$ cat src/rtl/pic_pkg.sv
// Shared FSM/read-select types and command bit positions for the PIC command sequencer.
package pic_pkg;

    typedef enum logic [2:0] {
        IDLE   = 3'd0,
        W_ICW2 = 3'd1,
        W_ICW3 = 3'd2,
        W_ICW4 = 3'd3,
        READY  = 3'd4
    } pic_state_t;

    typedef enum logic {
        RD_IRR = 1'b0,
        RD_ISR = 1'b1
    } rd_sel_t;

    localparam int ICW1_IC4  = 0;
    localparam int ICW1_SNGL = 1;
    localparam int CMD_D4    = 4;
    localparam int OCW_D3    = 3;
    localparam int OCW3_RR   = 1;
    localparam int OCW3_RIS  = 0;

endpackage

$ cat src/rtl/pic_bus_sync.sv
// Multi-flop synchroniser for the asynchronous CPU control pins plus a
// rising-edge detector on the synchronised write strobe.
module pic_bus_sync #(
    parameter int SYNC_STAGES = 2
) (
    input  logic clk,
    input  logic reset,
    input  logic CS,
    input  logic rd_enable,
    input  logic wr_enable,
    input  logic A1,
    output logic cs_s,
    output logic rd_s,
    output logic wr_s,
    output logic a1_s,
    output logic wr_rise
);
    logic [SYNC_STAGES-1:0] cs_ff;
    logic [SYNC_STAGES-1:0] rd_ff;
    logic [SYNC_STAGES-1:0] wr_ff;
    logic [SYNC_STAGES-1:0] a1_ff;
    logic                   wr_prev;

    // Active-low strobes reset to their idle level so no edge appears as reset lifts.
    always_ff @(posedge clk) begin
        if (reset) begin
            cs_ff   <= '1;
            rd_ff   <= '1;
            wr_ff   <= '1;
            a1_ff   <= '0;
            wr_prev <= 1'b1;
        end else begin
            cs_ff   <= {cs_ff[SYNC_STAGES-2:0], CS};
            rd_ff   <= {rd_ff[SYNC_STAGES-2:0], rd_enable};
            wr_ff   <= {wr_ff[SYNC_STAGES-2:0], wr_enable};
            a1_ff   <= {a1_ff[SYNC_STAGES-2:0], A1};
            wr_prev <= wr_ff[SYNC_STAGES-1];
        end
    end

    assign cs_s    = cs_ff[SYNC_STAGES-1];
    assign rd_s    = rd_ff[SYNC_STAGES-1];
    assign wr_s    = wr_ff[SYNC_STAGES-1];
    assign a1_s    = a1_ff[SYNC_STAGES-1];
    assign wr_rise = wr_s && !wr_prev;

endmodule

$ cat src/rtl/pic_cmd_sequencer.sv
// 8259 command sequencer: ICW1..ICW4 init tracking, OCW registers, strobes and read-back.
// Optional build macro PIC_CMD_ERR_EN adds the sticky cmd_err output for ignored commits.
module pic_cmd_sequencer
    import pic_pkg::*;
#(
    parameter int         SYNC_STAGES = 2,
    parameter logic [7:0] IMR_RESET   = 8'h00
) (
    input  logic       clk,
    input  logic       reset,
    input  logic       CS,
    input  logic       rd_enable,
    input  logic       wr_enable,
    input  logic       A1,
    input  logic [7:0] bi_data_bus,
    input  logic [7:0] irr_in,
    input  logic [7:0] isr_in,
    output logic [7:0] data_out,
    output logic       data_oe,
    output logic       write_ICW_1,
    output logic       write_ICW2_4,
    output logic       write_OCW1,
    output logic       write_OCW2,
    output logic       write_OCW3,
    output logic [7:0] icw1,
    output logic [7:0] icw2,
    output logic [7:0] icw3,
    output logic [7:0] icw4,
    output logic [7:0] imr,
    output logic [7:0] ocw2_data,
    output logic       initialized,
`ifdef PIC_CMD_ERR_EN
    output logic       cmd_err,
`endif
    output pic_state_t fsm_state
);
    logic       cs_s, rd_s, wr_s, a1_s, wr_rise;
    logic       cap_a1;
    logic [7:0] cap_data;
    logic       commit;
    pic_state_t state, state_d;
    rd_sel_t    rd_sel;
    logic       cmd_icw1, cmd_icw24, cmd_ocw1, cmd_ocw2, cmd_ocw3;

    pic_bus_sync #(.SYNC_STAGES(SYNC_STAGES)) u_bus_sync (
        .clk       (clk),
        .reset     (reset),
        .CS        (CS),
        .rd_enable (rd_enable),
        .wr_enable (wr_enable),
        .A1        (A1),
        .cs_s      (cs_s),
        .rd_s      (rd_s),
        .wr_s      (wr_s),
        .a1_s      (a1_s),
        .wr_rise   (wr_rise)
    );

    // A write counts only if CS is still low when the synced write strobe rises.
    assign commit = wr_rise && !cs_s;

    always_ff @(posedge clk) begin
        if (reset) begin
            cap_a1   <= 1'b0;
            cap_data <= 8'h00;
        end else if (!cs_s && !wr_s) begin
            cap_a1   <= a1_s;
            cap_data <= bi_data_bus;
        end
    end

    always_comb begin
        cmd_icw1  = 1'b0;
        cmd_icw24 = 1'b0;
        cmd_ocw1  = 1'b0;
        cmd_ocw2  = 1'b0;
        cmd_ocw3  = 1'b0;
        if (commit) begin
            if (!cap_a1 && cap_data[CMD_D4]) begin
                cmd_icw1 = 1'b1;
            end else begin
                case (state)
                    W_ICW2, W_ICW3, W_ICW4: cmd_icw24 = cap_a1;
                    READY: begin
                        if (cap_a1)                    cmd_ocw1 = 1'b1;
                        else if (!cap_data[OCW_D3])    cmd_ocw2 = 1'b1;
                        else                           cmd_ocw3 = 1'b1;
                    end
                    default: ;
                endcase
            end
        end
    end

    always_ff @(posedge clk) begin
        if (reset) begin
            icw1         <= 8'h00;
            icw2         <= 8'h00;
            icw3         <= 8'h00;
            icw4         <= 8'h00;
            imr          <= IMR_RESET;
            ocw2_data    <= 8'h00;
            rd_sel       <= RD_IRR;
            write_ICW_1  <= 1'b0;
            write_ICW2_4 <= 1'b0;
            write_OCW1   <= 1'b0;
            write_OCW2   <= 1'b0;
            write_OCW3   <= 1'b0;
        end else begin
            write_ICW_1  <= cmd_icw1;
            write_ICW2_4 <= cmd_icw24;
            write_OCW1   <= cmd_ocw1;
            write_OCW2   <= cmd_ocw2;
            write_OCW3   <= cmd_ocw3;
            if (cmd_icw1) begin
                icw1   <= cap_data;
                icw2   <= 8'h00;
                icw3   <= 8'h00;
                icw4   <= 8'h00;
                imr    <= IMR_RESET;
                rd_sel <= RD_IRR;
            end
            if (cmd_icw24) begin
                case (state)
                    W_ICW2:  icw2 <= cap_data;
                    W_ICW3:  icw3 <= cap_data;
                    W_ICW4:  icw4 <= cap_data;
                    default: ;
                endcase
            end
            if (cmd_ocw1) imr <= cap_data;
            if (cmd_ocw2) ocw2_data <= cap_data;
            if (cmd_ocw3 && cap_data[OCW3_RR])
                rd_sel <= cap_data[OCW3_RIS] ? RD_ISR : RD_IRR;
        end
    end

    always_ff @(posedge clk) begin
        if (reset) state <= IDLE;
        else       state <= state_d;
    end

    // Advance on the registered strobes so state trails the commit by one edge.
    always_comb begin
        state_d = state;
        if (write_ICW_1) begin
            state_d = W_ICW2;
        end else if (write_ICW2_4) begin
            case (state)
                W_ICW2: begin
                    if (!icw1[ICW1_SNGL])    state_d = W_ICW3;
                    else if (icw1[ICW1_IC4]) state_d = W_ICW4;
                    else                     state_d = READY;
                end
                W_ICW3:  state_d = icw1[ICW1_IC4] ? W_ICW4 : READY;
                W_ICW4:  state_d = READY;
                default: ;
            endcase
        end
    end

    always_ff @(posedge clk) begin
        if (reset) begin
            data_out <= 8'h00;
            data_oe  <= 1'b0;
        end else begin
            data_oe  <= !cs_s && !rd_s;
            data_out <= a1_s ? imr : ((rd_sel == RD_ISR) ? isr_in : irr_in);
        end
    end

`ifdef PIC_CMD_ERR_EN
    logic cmd_bad;
    assign cmd_bad = commit && !(cmd_icw1 || cmd_icw24 || cmd_ocw1 || cmd_ocw2 || cmd_ocw3);

    always_ff @(posedge clk) begin
        if (reset || cmd_icw1) cmd_err <= 1'b0;
        else if (cmd_bad)      cmd_err <= 1'b1;
    end
`endif

    assign initialized = (state == READY);
    assign fsm_state   = state;

endmodule

$ cat config.mk
export PLATFORM = asap7
export DESIGN_NAME = pic_cmd_sequencer
export DESIGN_NICKNAME = d
export VERILOG_FILES = /design/src/rtl/pic_pkg.sv /design/src/rtl/pic_bus_sync.sv /design/src/rtl/pic_cmd_sequencer.sv
export SDC_FILE = /design/constraint.sdc
export NUM_CORES = 1
export LEC_CHECK = 0
export BUFFER_PORTS_ARGS = -buffer_cell BUFx2_ASAP7_75t_R
export CAP_MARGIN = 40
export CORE_ASPECT_RATIO = 1.4
export CORE_MARGIN = 1
export CORE_UTILIZATION = 48
export CORNER = TC
export DETAILED_ROUTE_END_ITERATION = 8
export GPL_TIMING_DRIVEN = 0
export HOLD_SLACK_MARGIN = 3.0
export PLACE_DENSITY = 0.85
export REMOVE_ABC_BUFFERS = 1
export SLEW_MARGIN = 20
export SYNTH_ARGS = -nofsm -noshare
export SYNTH_HDL_FRONTEND = slang
export SYNTH_SLANG_ARGS = --single-unit
$ cat constraint.sdc
# times in ps, capacitances in fF
create_clock -name clk -period 700 [get_ports clk]
set_clock_uncertainty 15 [all_clocks]
set_input_delay 175 -clock clk [delete_from_list [all_inputs] [get_ports clk]]
set_output_delay 175 -clock clk [all_outputs]
set_load 0.5 [all_outputs]
$ cat asap7_excerpts/config.mk
# Some lines of asap7/config.mk
# The design's config.mk overrides what is set with ?=.
export DONT_USE_CELLS          = *x1p*_ASAP7* *xp*_ASAP7*
export DONT_USE_CELLS          += SDF* ICG*
export MIN_ROUTING_LAYER       ?= M2
export MIN_CLK_ROUTING_LAYER   ?= M4
export MAX_ROUTING_LAYER       ?= M7
$ cat asap7_excerpts/tech.lef
# Some lines of asap7/lef/asap7_tech_1x_201209.lef
LAYER M1
  TYPE ROUTING ;
  DIRECTION VERTICAL ;
  PITCH 0.036 ;
  WIDTH 0.018 ;
END M1
LAYER M2
  TYPE ROUTING ;
  DIRECTION HORIZONTAL ;
  WIDTH 0.018 ;
  PITCH 0.045 0.036 ;
END M2
LAYER M3
  TYPE ROUTING ;
  DIRECTION VERTICAL ;
  PITCH 0.036 ;
  WIDTH 0.018 ;
END M3
LAYER M4
  TYPE ROUTING ;
  DIRECTION HORIZONTAL ;
  PITCH 0.048 ;
  WIDTH 0.024 ;
END M4
LAYER M5
  TYPE ROUTING ;
  DIRECTION VERTICAL ;
  PITCH 0.048 ;
  WIDTH 0.024 ;
END M5
LAYER M6
  TYPE ROUTING ;
  DIRECTION HORIZONTAL ;
  PITCH 0.064 ;
  WIDTH 0.032 ;
END M6
LAYER M7
  TYPE ROUTING ;
  DIRECTION VERTICAL ;
  PITCH 0.064 ;
  WIDTH 0.032 ;
  TYPE ROUTING ;
  DIRECTION VERTICAL ;
END M7
# Some lines of asap7/lef/asap7sc7p5t_28_R_1x_220121a.lef
SITE asap7sc7p5t
  CLASS CORE ;
  SIZE 0.054 BY 0.270 ;
END asap7sc7p5t
$ cat asap7_excerpts/setRC.tcl
# Some lines of asap7/setRC.tcl
# kohm/um and fF/um, for estimates until the routed wires are extracted.
set_layer_rc -layer M2 -resistance 4.62311E-02 -capacitance 1.84542E-01
set_layer_rc -layer M3 -resistance 3.63251E-02 -capacitance 1.53955E-01
set_layer_rc -layer M4 -resistance 2.03083E-02 -capacitance 1.89434E-01
set_layer_rc -layer M5 -resistance 1.93005E-02 -capacitance 1.71593E-01
set_layer_rc -layer M6 -resistance 1.18619E-02 -capacitance 1.76146E-01
set_layer_rc -layer M7 -resistance 1.25311E-02 -capacitance 1.47030E-01
set_wire_rc -signal -resistance 3.23151E-02 -capacitance 1.73323E-01
set_wire_rc -clock -resistance 5.13971E-02 -capacitance 1.44549E-01
$ cat asap7_excerpts/cells.lib
/* Parts of the Liberty data used for synthesis and timing (excerpt, values as in the source). It
   holds, for a selection of cell families, the type with the most instances after synthesis. It
   also covers part of the worst setup path after layout. Some of that path's arcs have their delay
   table, with only the index points near the path's slews and loads. Units and nominal conditions,
   the same in each file, are given once. Other cells, attributes and tables are omitted. */
/* asap7/lib/NLDM/asap7sc7p5t_AO_RVT_TT_nldm_211120.lib.gz */
library (asap7sc7p5t_AO_RVT_TT_nldm_211120) {
  delay_model : table_lookup;
  capacitive_load_unit (1,ff);
  leakage_power_unit : "1pW";
  time_unit : "1ps";
  voltage_unit : "1V";
  input_threshold_pct_fall : 50;
  input_threshold_pct_rise : 50;
  nom_temperature : 25;
  nom_voltage : 0.7;
  output_threshold_pct_fall : 50;
  output_threshold_pct_rise : 50;
  slew_lower_threshold_pct_fall : 10;
  slew_lower_threshold_pct_rise : 10;
  slew_upper_threshold_pct_fall : 90;
  slew_upper_threshold_pct_rise : 90;
  operating_conditions (PVT_0P7V_25C) {
    process : 1;
    temperature : 25;
    voltage : 0.7;
  }
  cell (AO32x1_ASAP7_75t_R) {
    area : 0.11664;
    leakage_power () {
      value : 118.948;
    }
    pin (Y) {
      direction : output;
      function : "(A1 * A2 * A3) + (B1 * B2)";
    }
    pin (A1) {
      direction : input;
      capacitance : 0.502399;
      rise_capacitance : 0.498511;
      fall_capacitance : 0.502399;
    }
    pin (A2) {
      direction : input;
      capacitance : 0.416872;
      rise_capacitance : 0.416872;
      fall_capacitance : 0.413182;
    }
    pin (A3) {
      direction : input;
      capacitance : 0.465327;
      rise_capacitance : 0.465327;
      fall_capacitance : 0.461051;
    }
    pin (B1) {
      direction : input;
      capacitance : 0.443051;
      rise_capacitance : 0.443051;
      fall_capacitance : 0.443037;
    }
    pin (B2) {
      direction : input;
      capacitance : 0.401133;
      rise_capacitance : 0.401133;
      fall_capacitance : 0.395474;
    }
  }
}
/* asap7/lib/NLDM/asap7sc7p5t_INVBUF_RVT_TT_nldm_220122.lib.gz */
library (asap7sc7p5t_INVBUF_RVT_TT_nldm_211120) {
  lu_table_template (delay_template_7x7_x1) {
    variable_1 : input_net_transition;
    variable_2 : total_output_net_capacitance;
  }
  cell (BUFx2_ASAP7_75t_R) {
    area : 0.0729;
    pin (Y) {
      direction : output;
      function : "A";
      timing () {
        related_pin : "A";
        timing_sense : positive_unate;
        timing_type : combinational;
        cell_fall (delay_template_7x7_x1) {
          index_1 ("40, 80");
          index_2 ("1.44, 2.88");
          values ( \
            "30.2713, 33.4216", \
            "39.1506, 42.5447" \
          );
        }
      }
    }
    pin (A) {
      direction : input;
      capacitance : 0.534279;
      rise_capacitance : 0.534279;
      fall_capacitance : 0.53423;
    }
  }
  cell (INVx1_ASAP7_75t_R) {
    area : 0.04374;
    leakage_power () {
      value : 51.1588;
    }
    pin (Y) {
      direction : output;
      function : "!A";
    }
    pin (A) {
      direction : input;
      capacitance : 0.619928;
      rise_capacitance : 0.619928;
      fall_capacitance : 0.619647;
    }
  }
}
/* asap7/lib/NLDM/asap7sc7p5t_SEQ_RVT_TT_nldm_220123.lib */
library (asap7sc7p5t_SEQ_RVT_TT_nldm_220123) {
  lu_table_template (delay_template_7x7) {
    variable_1 : input_net_transition;
    variable_2 : total_output_net_capacitance;
  }
  cell (DFFHQNx1_ASAP7_75t_R) {
    area : 0.2916;
    leakage_power () {
      value : 229.737;
    }
    pin (QN) {
      direction : output;
      function : "IQN";
      timing () {
        related_pin : "CLK";
        timing_sense : non_unate;
        timing_type : rising_edge;
        cell_fall (delay_template_7x7) {
          index_1 ("10, 20, 40");
          index_2 ("1.44, 2.88, 5.76");
          values ( \
            "52.3665, 60.6831, 73.1098", \
            "55.6394, 63.9543, 76.3841", \
            "61.2689, 69.5821, 82.014" \
          );
        }
      }
    }
    pin (CLK) {
      direction : input;
      capacitance : 0.474736;
      rise_capacitance : 0.474467;
      fall_capacitance : 0.474736;
    }
    pin (D) {
      direction : input;
      capacitance : 0.558822;
      rise_capacitance : 0.558822;
      fall_capacitance : 0.555706;
    }
    ff (IQN,IQNN) {
      clocked_on : "CLK";
      next_state : "!D";
    }
  }
}
/* asap7/lib/NLDM/asap7sc7p5t_SIMPLE_RVT_TT_nldm_211120.lib.gz */
library (asap7sc7p5t_SIMPLE_RVT_TT_nldm_211120) {
  lu_table_template (delay_template_7x7_x1) {
    variable_1 : input_net_transition;
    variable_2 : total_output_net_capacitance;
  }
  cell (NAND2x1_ASAP7_75t_R) {
    area : 0.08748;
    pin (Y) {
      direction : output;
      function : "(!A) + (!B)";
      timing () {
        related_pin : "B";
        timing_sense : negative_unate;
        timing_type : combinational;
        cell_rise (delay_template_7x7_x1) {
          index_1 ("40, 80");
          index_2 ("2.88, 5.76, 11.52");
          values ( \
            "29.8862, 41.8162, 64.6018", \
            "40.686, 55.8825, 79.3889" \
          );
        }
      }
    }
    pin (A) {
      direction : input;
      capacitance : 0.990183;
      rise_capacitance : 0.990183;
      fall_capacitance : 0.953971;
    }
    pin (B) {
      direction : input;
      capacitance : 0.990331;
      rise_capacitance : 0.988843;
      fall_capacitance : 0.990331;
    }
  }
  cell (NOR2x1_ASAP7_75t_R) {
    area : 0.08748;
    pin (Y) {
      direction : output;
      function : "(!A * !B)";
      timing () {
        related_pin : "B";
        timing_sense : negative_unate;
        timing_type : combinational;
        cell_fall (delay_template_7x7_x1) {
          index_1 ("40, 80");
          index_2 ("5.76, 11.52");
          values ( \
            "36.3938, 55.0684", \
            "48.7026, 69.7167" \
          );
        }
      }
    }
    pin (A) {
      direction : input;
      capacitance : 1.00136;
      rise_capacitance : 0.963743;
      fall_capacitance : 1.00136;
    }
    pin (B) {
      direction : input;
      capacitance : 1.01718;
      rise_capacitance : 1.01718;
      fall_capacitance : 1.01471;
    }
  }
}
Word level (Yosys, flattened, before mapping)
Cells that the tools add are included.

Word-level logic and storage cells: 87. Register bits after elaboration: 84. Input bits: 30.

Mux-type cells: 40. Equality and inequality tests: 4. Reductions and logical operators: 20.

Operators with widths (number): 2-to-1 mux 8 bit (13); 2-to-1 mux 1 bit (24); case mux 3 bit (3 select lines) (1); equality test 3 x 2 -> 1 bit, second input constant (2); logical AND 1 bit (6); 2-to-1 mux 3 bit (2); nonzero test 2 bit (3); logical NOT 1 bit (5); AND reduction 2 bit (2); nonzero test 4 bit (1); equality test 3 x 1 -> 1 bit, second input constant (1); equality test 3 bit, second input constant (1); nonzero test 3 bit (1); OR reduction 3 bit (1); OR reduction 2 bit (1).

Logic depth before layout (Yosys ltp)
Depth after elaboration: 7. Depth in mapped cells: 6.

Hierarchy
Synthesis repeated with hierarchy kept, for this count alone.

Cell total of the unflattened synthesis: 417. Area, all modules: 52.692 µm².

Modules (own cells, without submodules): pic_cmd_sequencer (cells each 393, area an instance 48.756 µm², times used 1, seq. area each 21.870 µm²); pic_bus_sync (cells each 24, area an instance 3.937 µm², times used 1, seq. area each 2.624 µm²).

Worst setup path after synthesis
Ideal clock, no wire load.

Path type: in2reg. Start point: input port reset. End point: register imr[1]. Library setup time: 20.4 ps. Setup slack: 359.1 ps. Required time: 664.6 ps. Stages: 5. Arrival: 305.4 ps. Cells stage by stage: BUFx2 > INVx1 > AND3x1 > BUFx3 > AO32x1.

RTL lines: start: declaration (RTL line pic_cmd_sequencer.sv:10) `input logic reset,`; end signal: assignment (RTL line pic_cmd_sequencer.sv:131) `if (cmd_ocw1) imr <= cap_data;`; end: declaration (RTL line pic_cmd_sequencer.sv:29) `output logic [7:0] imr,`.

Worst setup path after layout
Start point: register state[0] (netlist: fsm_state[0]). End point: output port initialized.

Word-level cells in the longest chain between the ends: 1.

RTL lines: start: declaration (RTL line pic_cmd_sequencer.sv:41) `pic_state_t state, state_d;`; start signal: assignment (RTL line pic_cmd_sequencer.sv:140) `else state <= state_d;`; equality test 3 bit (RTL line pic_cmd_sequencer.sv:182) `assign initialized = (state == READY);`; end: declaration (RTL line pic_cmd_sequencer.sv:31) `output logic initialized,`.

Every way passes these cells.

The excerpt's cells in the synthesized netlist
Cells by type: DFFHQNx1 (number 84, area of all instances 24.494 µm²); INVx1 (number 77, area of all instances 3.368 µm²); AO32x1 (number 32, area of all instances 3.732 µm²); NAND2x1 (number 31, area of all instances 2.712 µm²); NOR2x1 (number 18, area of all instances 1.575 µm²); BUFx2 (number 13, area of all instances 0.948 µm²); other types (18) (number 101, area of all instances 10.716 µm²); total (number 356, area of all instances 47.545 µm²).

Cell delays on the worst setup path of the routed design
Loads are pin plus wire capacitance. Wire resistance can move a delay away from a plain table lookup.

Path type: reg2out. Clock arrival at the launching flip-flop: 62.5 ps.

Arc by arc: DFFHQNx1 (timing arc CLK -> QN, edge in and out rise -> fall, input wire delay 0.0 ps, input transition 24.3 ps, fanout 6, load capacitance 4.79 fF, arc delay 72.9 ps); NAND2x1 (timing arc B -> Y, edge in and out fall -> rise, input wire delay 0.9 ps, input transition 50.2 ps, fanout 4, load capacitance 3.15 fF, arc delay 33.7 ps); NOR2x1 (timing arc B -> Y, edge in and out rise -> fall, input wire delay 0.3 ps, input transition 40.0 ps, fanout 11, load capacitance 7.45 fF, arc delay 41.0 ps); BUFx2 (timing arc A -> Y, edge in and out fall -> fall, input wire delay 1.9 ps, input transition 69.7 ps, fanout 1, load capacitance 0.92 fF, arc delay 35.6 ps).

Arrival: 249.0 ps. Required time: 510.0 ps. Setup slack: 261.0 ps.

==> out/qor.yml <==
status: "finished, final reports clean"
cp_num_buf_inv: 1
switching_power_w: 0.00005307
cpPeakStageDelay_ps: 73
ys_seq_area_frac: 0.5152
pwr_density_cell_nw_per_um2: 4481
synth-seq-cells: 84
reg2reg_slack_ps: 370
p_comb_frac: 0.045
die_area_um2: 143.4
antenna_cells: 0
cts_inserted_buffers: 9
cp-start-kind: "flop"
finalHoldViolCount: 0
clock_latency_ps: 63
syn_inst: 356
cts_setup_buffers: 0
grt_pass1_vias: 3257
cp_cell_sequence: "NAND2x1 > NOR2x1 > BUFx2"
seqPwrFrac: 0.557
fmax_mhz: 2278
core_area_um2: 97.18
syn_area_um2: 47.55
grt_pass1_wl_mm: 1.489
ctsResizeCount: 0
route.vias.total: 3446
cts_hold_buf: 0
drt-initial-drc-count: 90
min_from: "u_bus_sync.rd_ff[0]"
pin_count: 96
track_usage: 0.08092
critPathTopFamily: "simple AND/OR/NAND/NOR gates"
root_buffer: "BUFx4"
synth_cell_types: 24
syn_avg_cell_area_um2: 0.1336
antenna_left: 0
period_minus_slack_ps: 439.0
route.detailed.drc: 0
cts_tree: "done"
wl_m2_um: 329
setup_tns_ps: 0
grt_max_degree: 39
die_h_um: 13.78
cp_slowest_cell: "DFFHQNx1"
portBuffers: 95
row_count: 43
gp_congestion: 0.5432
maxSlewViolCount: 0
p_int_w: 0.0002053
regArea_um2: 24.49
dr.pass1.iters: 4
drv_cap: 0
startpoint: "fsm_state[0]"
r2r_start: "cap_data[4]"
clkSinkCount: 84
clk_pin_slew_worst_paths_ps: 24
start_util: 0.4893
max_slew_margin: 0.3477
ctsLongestPathBuffers: 2
nets: 473
holdCritPathClass: "flop to flop"
layout_common_cells: "96 x BUFx2, 84 x DFFHQNx1, 76 x INVx1, 32 x AO32x1, 31 x NAND2x1"
n_fill_cell: 523
overflow: 0
worst_pin_slew_ps: 208.7
area_growth_syn_to_layout_pct: 21.28
fp.dieW_um: 10.41
ys_warn_count: 1
via_per_inst: 6.453
drive_gt1_frac: 0.3482
worstPathArrival_ps: 249
dr_wl_m4_um: 106
multi_input_comb_area_um2: 17.92
p_sw_frac: 0.2054
wl_per_cell_um: 1.749
crit_required_ps: 510
crit_path_end_kind: "primary output"
cts_max_level: 3
peakVddDrop_mv: 1.672
leakagePower_nw: 52.73
path_max_fanout: 11
clockPowerShare: 0.398
drt_wl_total_um: 934
finalCoreUtilization: 0.5934
setup_viol: 0
dp_hpwl_um: 705.9
worstSetupPathType: "flop to primary output"
period_share: 0.6271
final_common_cell: "BUFx2"
rsz0062_at_grt: "no"
wl_m3_um: 457
## kinds of logic (layout without fill, tap and decap cells)
logic type | Yosys count | in the layout | synth area share
and+or+nand+nor | 91 | 91 | 0.1751
DFF | 84 | 84 | 0.5152
buffers and inverters | 98 | 190 | 0.1079
AOI/OAI and AO/OA | 83 | 83 | 0.2018
## worst register-to-register path, stage by stage, from the launching register on
cell,delay [ps]
DFFHQNx1,89
OR4x1,122
OA21x2,64
AO32x1,36
## area by class of cell
cell class / count / area share
Inverter: 78 / 0.05967
Clock inverter: 1 / 0.001264
Sequential cell: 84 / 0.4248
Clock buffer: 15 / 0.03590
Timing Repair Buffer: 96 / 0.1241
Tap cell: 86 / 0.04349
Multi-Input combinational cell: 174 / 0.3107
## per-stage QoR
| step | area, um2 | hold WS [ps] | setup WS [ps] | instances | total power, W |
|---|---|---|---|---|---|
| final | 57.66 | 31.34 | 261.0 | 534 | 0.0002584 |
| after CTS | 57.66 | 31.42 | 260.8 | 534 | 0.0002593 |
| after global placement | 55.27 | 30.97 | 116.2 | 517 | 0.0001611 |
| after detailed placement | 55.52 | 31.16 | 235.8 | 518 | 0.0001616 |
| after floorplan | 45.84 | 30.68 | 271.5 | 336 | 0.0001556 |
| after global routing | 57.66 | 33.20 | 248.6 | 534 | 0.0002639 |
## power by group through the flow
stage	clock [W]	combinational, W	sequential [W]
3_3_place_gp	0	0.0000112	0.000150
4_1_cts	0.000104	0.0000118	0.000144
3_5_place_dp	0	0.0000118	0.000150
6_report	0.000103	0.0000117	0.000144
5_1_grt	0.000108	0.0000124	0.000144
2_1_floorplan	0	0.00000589	0.000150
## routing by layer
metal / global-route usage / part of all wire
M7: 0 / 0
M6: 0 / 0
M5: 0.03386 / 0.043
M4: 0.03922 / 0.11
M3: 0.1634 / 0.49
M2: 0.1598 / 0.35
## path summary, 6_finish.rpt
path	end	cells after the start
max	initialized	3
min	u_bus_sync.rd_ff[1]	1
max reg2reg	icw3[2]	3
min reg2reg	u_bus_sync.rd_ff[1]	1
## cell usage after synthesis
cell,count,area share
OA21x2,3,0.0064
BUFx2,13,0.020
AND3x1,6,0.011
AOI211x1,6,0.022
DFFHQNx1,84,0.52
BUFx6f,2,0.0061
AO22x1,1,0.0028
AND4x1,5,0.011
NAND2x2,1,0.0031
AO21x1,14,0.026
INVx1,77,0.071
OR2x2,4,0.0074
OR3x1,8,0.015
AO32x1,32,0.079
OR4x1,2,0.0043
OA211x2,25,0.061
AOI21x1,2,0.0049
AND2x2,9,0.017
NOR2x1,18,0.033
INVx2,1,0.0012
NAND2x1,31,0.057
BUFx4f,1,0.0025
BUFx3,4,0.0074
AND5x1,7,0.017
## sequential cells by signal, summed over array words and instances (netlist names), 2 cells and up
name,count
cap_data,8
u_bus_sync.cs_ff,2
icw1,8
data_out,8
u_bus_sync.a1_ff,2
icw4,8
ocw2_data,8
icw3,8
u_bus_sync.rd_ff,2
icw2,8
u_bus_sync.wr_ff,2
imr,8
fsm_state,3
No activity file was read; power rests on OpenSTA's default activity.
